### config.mk
export PLATFORM = ihp-sg13g2
export DESIGN_NAME = cpu_retire_monitor
export DESIGN_NICKNAME = d
export VERILOG_FILES = /design/src/rtl/cpu_pkg.sv /design/src/rtl/retire_fifo.sv /design/src/rtl/cpu_retire_monitor.sv
export SDC_FILE = /design/constraint.sdc
export NUM_CORES = 2
export LEC_CHECK = 0
export BUFFER_PORTS_ARGS = -buffer_cell sg13g2_buf_2
export CAP_MARGIN = 20
export CORE_MARGIN = 24
export CORE_UTILIZATION = 40
export CTS_CLUSTER_DIAMETER = 30
export DETAILED_ROUTE_END_ITERATION = 12
export GPL_TIMING_DRIVEN = 1
export PLACE_DENSITY_LB_ADDON = 0.25
export REMOVE_ABC_BUFFERS = 1
export SLEW_MARGIN = 20
export SYNTH_ARGS = -nofsm -noshare
export SYNTH_HDL_FRONTEND = slang
export SYNTH_SLANG_ARGS = --single-unit
### constraint.sdc
create_clock -name clk -period 2.4 [get_ports clk]
set_input_delay 0.24 -clock clk [delete_from_list [all_inputs] [get_ports clk]]
set_output_delay 0.24 -clock clk [all_outputs]
set_load 0.05 [all_outputs]
### src/rtl/cpu_pkg.sv
// cpu_pkg: shared types for the CPU retire monitor.
//   instr_class_e : coarse RV32I instruction class derived from the opcode
//   OPC_*         : RV32I major opcodes (instr[6:0])
//   retire_rec_t  : one buffered retire record (pc, instr, result, class, seq_err)
//   classify()    : opcode -> instr_class_e
//   is_control()  : true for classes that may legally redirect the PC
package cpu_pkg;

  typedef enum logic [2:0] {
    CL_ALU_R   = 3'd0,
    CL_ALU_I   = 3'd1,
    CL_LOAD    = 3'd2,
    CL_STORE   = 3'd3,
    CL_BRANCH  = 3'd4,
    CL_JUMP    = 3'd5,
    CL_UPPER   = 3'd6,
    CL_ILLEGAL = 3'd7
  } instr_class_e;

  localparam logic [6:0] OPC_OP     = 7'b0110011;
  localparam logic [6:0] OPC_OP_IMM = 7'b0010011;
  localparam logic [6:0] OPC_LOAD   = 7'b0000011;
  localparam logic [6:0] OPC_STORE  = 7'b0100011;
  localparam logic [6:0] OPC_BRANCH = 7'b1100011;
  localparam logic [6:0] OPC_JAL    = 7'b1101111;
  localparam logic [6:0] OPC_JALR   = 7'b1100111;
  localparam logic [6:0] OPC_LUI    = 7'b0110111;
  localparam logic [6:0] OPC_AUIPC  = 7'b0010111;

  typedef struct packed {
    logic [31:0]  pc;
    logic [31:0]  instr;
    logic [31:0]  result;
    instr_class_e cls;
    logic         seq_err;
  } retire_rec_t;

  function automatic instr_class_e classify(input logic [6:0] opc);
    instr_class_e c;
    case (opc)
      OPC_OP:             c = CL_ALU_R;
      OPC_OP_IMM:         c = CL_ALU_I;
      OPC_LOAD:           c = CL_LOAD;
      OPC_STORE:          c = CL_STORE;
      OPC_BRANCH:         c = CL_BRANCH;
      OPC_JAL, OPC_JALR:  c = CL_JUMP;
      OPC_LUI, OPC_AUIPC: c = CL_UPPER;
      default:            c = CL_ILLEGAL;
    endcase
    return c;
  endfunction

  function automatic logic is_control(input instr_class_e c);
    return (c == CL_BRANCH) || (c == CL_JUMP);
  endfunction

endpackage

### src/rtl/retire_fifo.sv
// retire_fifo: generic first-word-fall-through FIFO, DEPTH x WIDTH.
//   clk, rst            : clock (rising edge), asynchronous active-low reset
//   wr_valid, wr_data   : write request and payload
//   wr_accept           : the write is taken this cycle (not full, or full with a pop)
//   rd_valid, rd_data   : head present / head payload (all zeros while empty)
//   rd_ready            : consumer takes the head; ignored while empty
//   count               : occupancy, 0..DEPTH
module retire_fifo #(
  parameter int DEPTH = 16,
  parameter int WIDTH = 8
) (
  input  logic                     clk,
  input  logic                     rst,
  input  logic                     wr_valid,
  input  logic [WIDTH-1:0]         wr_data,
  output logic                     wr_accept,
  output logic                     rd_valid,
  input  logic                     rd_ready,
  output logic [WIDTH-1:0]         rd_data,
  output logic [$clog2(DEPTH):0]   count
);

  localparam int AW = $clog2(DEPTH);

  logic [WIDTH-1:0] mem [DEPTH];
  logic [AW-1:0]    wr_ptr;
  logic [AW-1:0]    rd_ptr;
  logic [AW:0]      count_q;
  logic             full;
  logic             empty;
  logic             push;
  logic             pop;

  // Full/empty come from the occupancy counter so the pointers can simply
  // wrap modulo DEPTH. A pop frees a slot in the same cycle, which is what
  // lets a write into a full FIFO succeed when the consumer is draining.
  assign empty     = (count_q == '0);
  assign full      = (count_q == (AW+1)'(DEPTH));
  assign pop       = rd_ready & ~empty;
  assign push      = wr_valid & (~full | pop);
  assign wr_accept = push;

  // Storage has no reset: stale entries are never visible because the
  // head is masked while empty.
  always_ff @(posedge clk) begin
    if (push) begin
      mem[wr_ptr] <= wr_data;
    end
  end

  // Pointer and occupancy bookkeeping.
  always_ff @(posedge clk or negedge rst) begin
    if (!rst) begin
      wr_ptr  <= '0;
      rd_ptr  <= '0;
      count_q <= '0;
    end else begin
      if (push) wr_ptr <= wr_ptr + AW'(1);
      if (pop)  rd_ptr <= rd_ptr + AW'(1);
      case ({push, pop})
        2'b10:   count_q <= count_q + (AW+1)'(1);
        2'b01:   count_q <= count_q - (AW+1)'(1);
        default: count_q <= count_q;
      endcase
    end
  end

  assign rd_valid = ~empty;
  assign rd_data  = empty ? '0 : mem[rd_ptr];
  assign count    = count_q;

endmodule

### src/rtl/cpu_retire_monitor.sv
// cpu_retire_monitor: captures retired instructions (pc, instr, result),
// classifies them by RV32I opcode, flags PC sequencing breaks and buffers
// the records in a FWFT FIFO drained through a valid/ready port.
//   clk, rst                           : clock, asynchronous active-low reset
//   ret_valid/pc/instr/result          : incoming retire record
//   out_valid/ready                    : FIFO head handshake
//   out_pc/instr/result/class/seq_err  : head record (zeros while empty)
//   count                              : FIFO occupancy
//   overflow, drop_cnt                 : sticky drop flag, saturating drop count
//   clr_status                         : synchronous clear of overflow/drop_cnt
module cpu_retire_monitor
  import cpu_pkg::*;
#(
  parameter int DEPTH  = 16,
  parameter int DROP_W = 16
) (
  input  logic                     clk,
  input  logic                     rst,
  input  logic                     ret_valid,
  input  logic [31:0]              ret_pc,
  input  logic [31:0]              ret_instr,
  input  logic [31:0]              ret_result,
  output logic                     out_valid,
  input  logic                     out_ready,
  output logic [31:0]              out_pc,
  output logic [31:0]              out_instr,
  output logic [31:0]              out_result,
  output logic [2:0]               out_class,
  output logic                     out_seq_err,
  output logic [$clog2(DEPTH):0]   count,
  output logic                     overflow,
  output logic [DROP_W-1:0]        drop_cnt,
  input  logic                     clr_status
);

  instr_class_e cur_class;
  logic         cur_seq_err;
  logic         push_ok;
  logic         drop;
  retire_rec_t  wr_rec;
  retire_rec_t  head_rec;

  logic [31:0]  prev_pc;
  instr_class_e prev_class;
  logic         prev_valid;

  // A record breaks sequencing when the previous one could not redirect
  // the PC yet this PC is not the fall-through address (wraps mod 2^32).
  always_comb begin
    cur_class   = classify(ret_instr[6:0]);
    cur_seq_err = prev_valid && !is_control(prev_class) &&
                  (ret_pc != (prev_pc + 32'd4));
    wr_rec         = '0;
    wr_rec.pc      = ret_pc;
    wr_rec.instr   = ret_instr;
    wr_rec.result  = ret_result;
    wr_rec.cls     = cur_class;
    wr_rec.seq_err = cur_seq_err;
  end

  // The checker follows every retire, including ones the FIFO drops, so
  // that a drop does not produce a spurious break on the next record.
  always_ff @(posedge clk or negedge rst) begin
    if (!rst) begin
      prev_pc    <= '0;
      prev_class <= CL_ALU_R;
      prev_valid <= 1'b0;
    end else if (ret_valid) begin
      prev_pc    <= ret_pc;
      prev_class <= cur_class;
      prev_valid <= 1'b1;
    end
  end

  retire_fifo #(
    .DEPTH (DEPTH),
    .WIDTH ($bits(retire_rec_t))
  ) u_fifo (
    .clk       (clk),
    .rst       (rst),
    .wr_valid  (ret_valid),
    .wr_data   (wr_rec),
    .wr_accept (push_ok),
    .rd_valid  (out_valid),
    .rd_ready  (out_ready),
    .rd_data   (head_rec),
    .count     (count)
  );

  assign drop = ret_valid & ~push_ok;

  // Drop accounting. A drop in the same cycle as a clear takes priority,
  // so the clear never hides a freshly lost record.
  always_ff @(posedge clk or negedge rst) begin
    if (!rst) begin
      overflow <= 1'b0;
      drop_cnt <= '0;
    end else if (drop) begin
      overflow <= 1'b1;
      if (clr_status) begin
        drop_cnt <= DROP_W'(1);
      end else if (drop_cnt != {DROP_W{1'b1}}) begin
        drop_cnt <= drop_cnt + DROP_W'(1);
      end
    end else if (clr_status) begin
      overflow <= 1'b0;
      drop_cnt <= '0;
    end
  end

  always_comb begin
    out_pc      = head_rec.pc;
    out_instr   = head_rec.instr;
    out_result  = head_rec.result;
    out_class   = head_rec.cls;
    out_seq_err = head_rec.seq_err;
  end

endmodule

==> flow_summary_export.csv <==
group,metric,value,unit
outcome,outcome,"finished with violations",
outcome,violations,"fanout limit",
place,place_ws,0.04843,ns
logic_synthesis,synthTopCellsByCount,"1665 x dfrbpq_1, 1546 x mux2_1, 500 x mux4_1",
cts,cts-root-buf,"buf_16",
detailed_routing,wl_metal2,149.2,mm
detailed_routing,dr.pass1.iters,4,
logic_synthesis,synth_cell_types,39,
timing,finClkSkew,0.02663,ns
worst_setup_path,crit_fanout,8,
layout,fin_nets,7804,
logic_synthesis,netlist.area_leader.share,58.35,%
die,die_y,639.2,um
detailed_routing,num_vias,45825,
cts,htree_levels,7,
logic_synthesis,syn_avg_cell_area,28.41,um^2
die,start_util,40.38,%
detailed_routing,wl_metal3,134.7,mm
worst_setup_path,path_delay_family,"simple AND/OR/NAND/NOR gates",
worst_setup_path,cp-end-kind,"register",
layout,num-fill-cells,16886,
detailed_routing,via_per_inst,5.710,
logic_synthesis,netlist_instances,4920,
global_routing,grt_pass1_wl,418.9,mm
timing,min_period_over_period,90.46,%
worst_setup_path,slowest_delay,0.28,ns
worst_setup_path,crit_type,"reg -> reg",
logic_synthesis,ys_ff_latch,1665,
global_routing,grt_util_all_layers,8.844,%
timing,relSlewSlack,77.46,%
die,io_pins,224,
layout,multi_input_area,52780,um^2
detailed_routing,drc,0,
power,p_leak,11550,nW
cts,cts.sinks,1665,
hold_path,min_path_type,"in -> reg",
global_routing,grt_pass1_vias,51577,
logic_synthesis,yosysSeqAreaShare,58.35,%
worst_setup_path,cp_common_cell,"nor4_2",
global_routing,grt_overflow_total,0,
power,power,0.1535,W
die,fp.dieArea,408500,um^2
logic_synthesis,synth_top_area_cell,"dfrbpq_1",
logic_synthesis,post-synth-top-count-cell,"dfrbpq_1",
cts,cts_tree,"built",
timing,clock.fmax,0.4606,GHz
detailed_routing,ant_nets,0,
timing,setup_viol,0,
worst_setup_path,worstPathArrival,2.51,ns
cts,insertion_delay,0.48,ns
timing,holdWs,0.1372,ns
worst_setup_path,path_cells,"nand3_1 > nor4_2 > nand3_1 > mux2_1 > nor4_2 > nand4_1 > nor4_2 > buf_1 > o21ai_1",
timing,rsz0062_at_grt,"yes",
timing,min_period,2.171,ns
place,io_buffers,223,
place,place_congestion,0.4766,
cts,cts.clk_slew.worst_paths,0.02,ns
timing,fin_ws,0.2290,ns
layout,syn_to_final_growth,36.96,%
power,peakVddDrop,25.73,mV
worst_setup_path,path_buf_inv,1,
die,core,346200,um^2
die,die_x,639.2,um
cts,cts_inserted_buffers,646,
logic_synthesis,synthTopCellsByArea,"dfrbpq_1 58%, mux2_1 20%, mux4_1 14%, buf_1 2.0%, buf_2 0.90%",
logic_synthesis,syn_area,139800,um^2
die,nWellTaps,0,
timing,drv_fanout,1,
timing,slew_violations,0,
detailed_routing,wire_per_inst,35.61,um
global_routing,antenna_found_initial,6,
detailed_routing,routed_wl,285.8,mm
detailed_routing,drtIter0Drc,1482,
run,maxCapViolCount,0,
layout,area.sequential,81570,um^2
logic_synthesis,synth-main-ff-cell,"dfrbpq_1",
worst_setup_path,required,2.74,ns
timing,hold_viol,0,
logic_synthesis,ys_warn_count,1,
worst_setup_path,cpMaxStageDelayCell,"nor4_2",
place,hpwl,206.5,mm
cts,clockBufferDepth,4,
detailed_routing,wl_metal4,1.920,mm
worst_setup_path,start_kind,"register",
timing,tightest_slew,0.5651,ns
die,num_rows,155,
layout,layout-drive-gt1-share,18.25,%
global_routing,grt_max_degree,17,
power,powerDensity,801.6,nW/um^2
## per-layer routing
metal | track usage (%) | vias up | share of wire (%)
Metal3 | 15.51 | 265 | 47
Metal2 | 20.21 | 21232 | 52
Metal5 | 0 | - | 0.0084
Metal1 | - | 24322 | -
Metal4 | 0.03611 | 6 | 0.67
## timing repair
| action | in CTS | in global routing |
|---|---|---|
| endpoints found under the hold margin | 464 | 0 |
| hold buffers | 95 | 0 |
| resized for setup | 16 | 173 |
| setup buffers | 4 | 13 |
| pin swaps | 0 | 9 |
| setup endpoints to repair | 100 | 239 |
## kinds of logic after synthesis
group / share of synthesized area [%]
buf+inv: 3.898
other cells: 0.005192
mux: 33.75
xor+xnor: 0.5296
simple gates: 2.626
compound gates: 0.8371
flops: 58.35
## final cells by class
class | count | share of cell area [%]
diodes | 1 | 0.002843
tie cells | 1600 | 6.065
inverters | 18 | 0.05118
repair buffers | 1129 | 6.671
multi-input cells | 2643 | 27.57
flip-flops and latches | 1665 | 42.61
clock inverters | 267 | 0.9117
clock buffers | 702 | 16.12
## power breakdown
part | switching [W] | internal (W)
clock network | 0.0140 | 0.0415
logic | 0.0161 | 0.0219
registers | 0.00459 | 0.0554
total | 0.0347 | 0.119
## cells in the final DEF, fill, tap and decap left out, types with 5 or more instances in the layout
cell,count
inv_1,148
xnor2_1,24
buf_1,432
tiehi,1600
buf_16,672
xor2_1,27
nand4_1,18
nor2b_1,12
inv_4,12
nand2b_1,18
dfrbpq_1,1661
nor2_1,83
nor4_2,5
inv_2,125
mux4_1,500
o21ai_1,69
and2_1,114
nor3_1,13
a22oi_1,5
buf_2,360
dlygate4sd3_1,95
mux2_1,1546
buf_8,138
nand3b_1,5
nand2_1,88
or4_1,6
a21oi_1,45
buf_4,134
nor4_1,8
nand3_1,31
## per-stage QoR
step / setup TNS [ns] / cells / cell area, um^2 / utilization [%]
floorplan: -3892.21 / 5926 / 146000 / -
global placement: 0 / 6944 / 155900 / 45.03
detailed placement: 0 / 6944 / 155900 / 45.03
CTS: 0 / 8012 / 190200 / 54.94
global route: -0.2540 / 8024 / 191400 / 55.30
finish: 0 / 8025 / 191500 / 55.30
## worst register-to-register path, stage delays in order, from the launching register on
cell and delay (ns):
dfrbpq_1 0.22, nand3_1 0.26, nor4_2 0.28, nand3_1 0.15, mux2_1 0.17, nor4_2 0.18, nand4_1 0.20, nor4_2 0.22
buf_1 0.24, o21ai_1 0.10
## sequential cells by signal, indices dropped and copies added (netlist names)
name	cells
overflow	1
u_fifo.mem	1600
u_fifo.wr_ptr	4
u_fifo.count	5
u_fifo.rd_ptr	4
prev_valid	1
prev_class	2
prev_pc	32
drop_cnt	16
## path summary, 6_finish.rpt
kind | start | endpoint | slack [ns] | cells after the start
max reg2reg | prev_pc[13]$_DFFE_PN0P_ | u_fifo.mem[8][0]$_DFFE_PP_ | 0.23 | 9
min in group asynchronous | rst | u_fifo.rd_ptr[2]$_DFFE_PN0P_ | 0.40 | 2
min reg2reg | u_fifo.mem[15][98]$_DFFE_PP_ | u_fifo.mem[15][98]$_DFFE_PP_ | 0.28 | 2
max in group asynchronous | rst | prev_pc[8]$_DFFE_PN0P_ | 1.37 | 5
min | ret_pc[30] | u_fifo.mem[15][98]$_DFFE_PP_ | 0.14 | 3
max | prev_pc[13]$_DFFE_PN0P_ | u_fifo.mem[8][0]$_DFFE_PP_ | 0.23 | 9
Power figures use the tool's default switching activity.
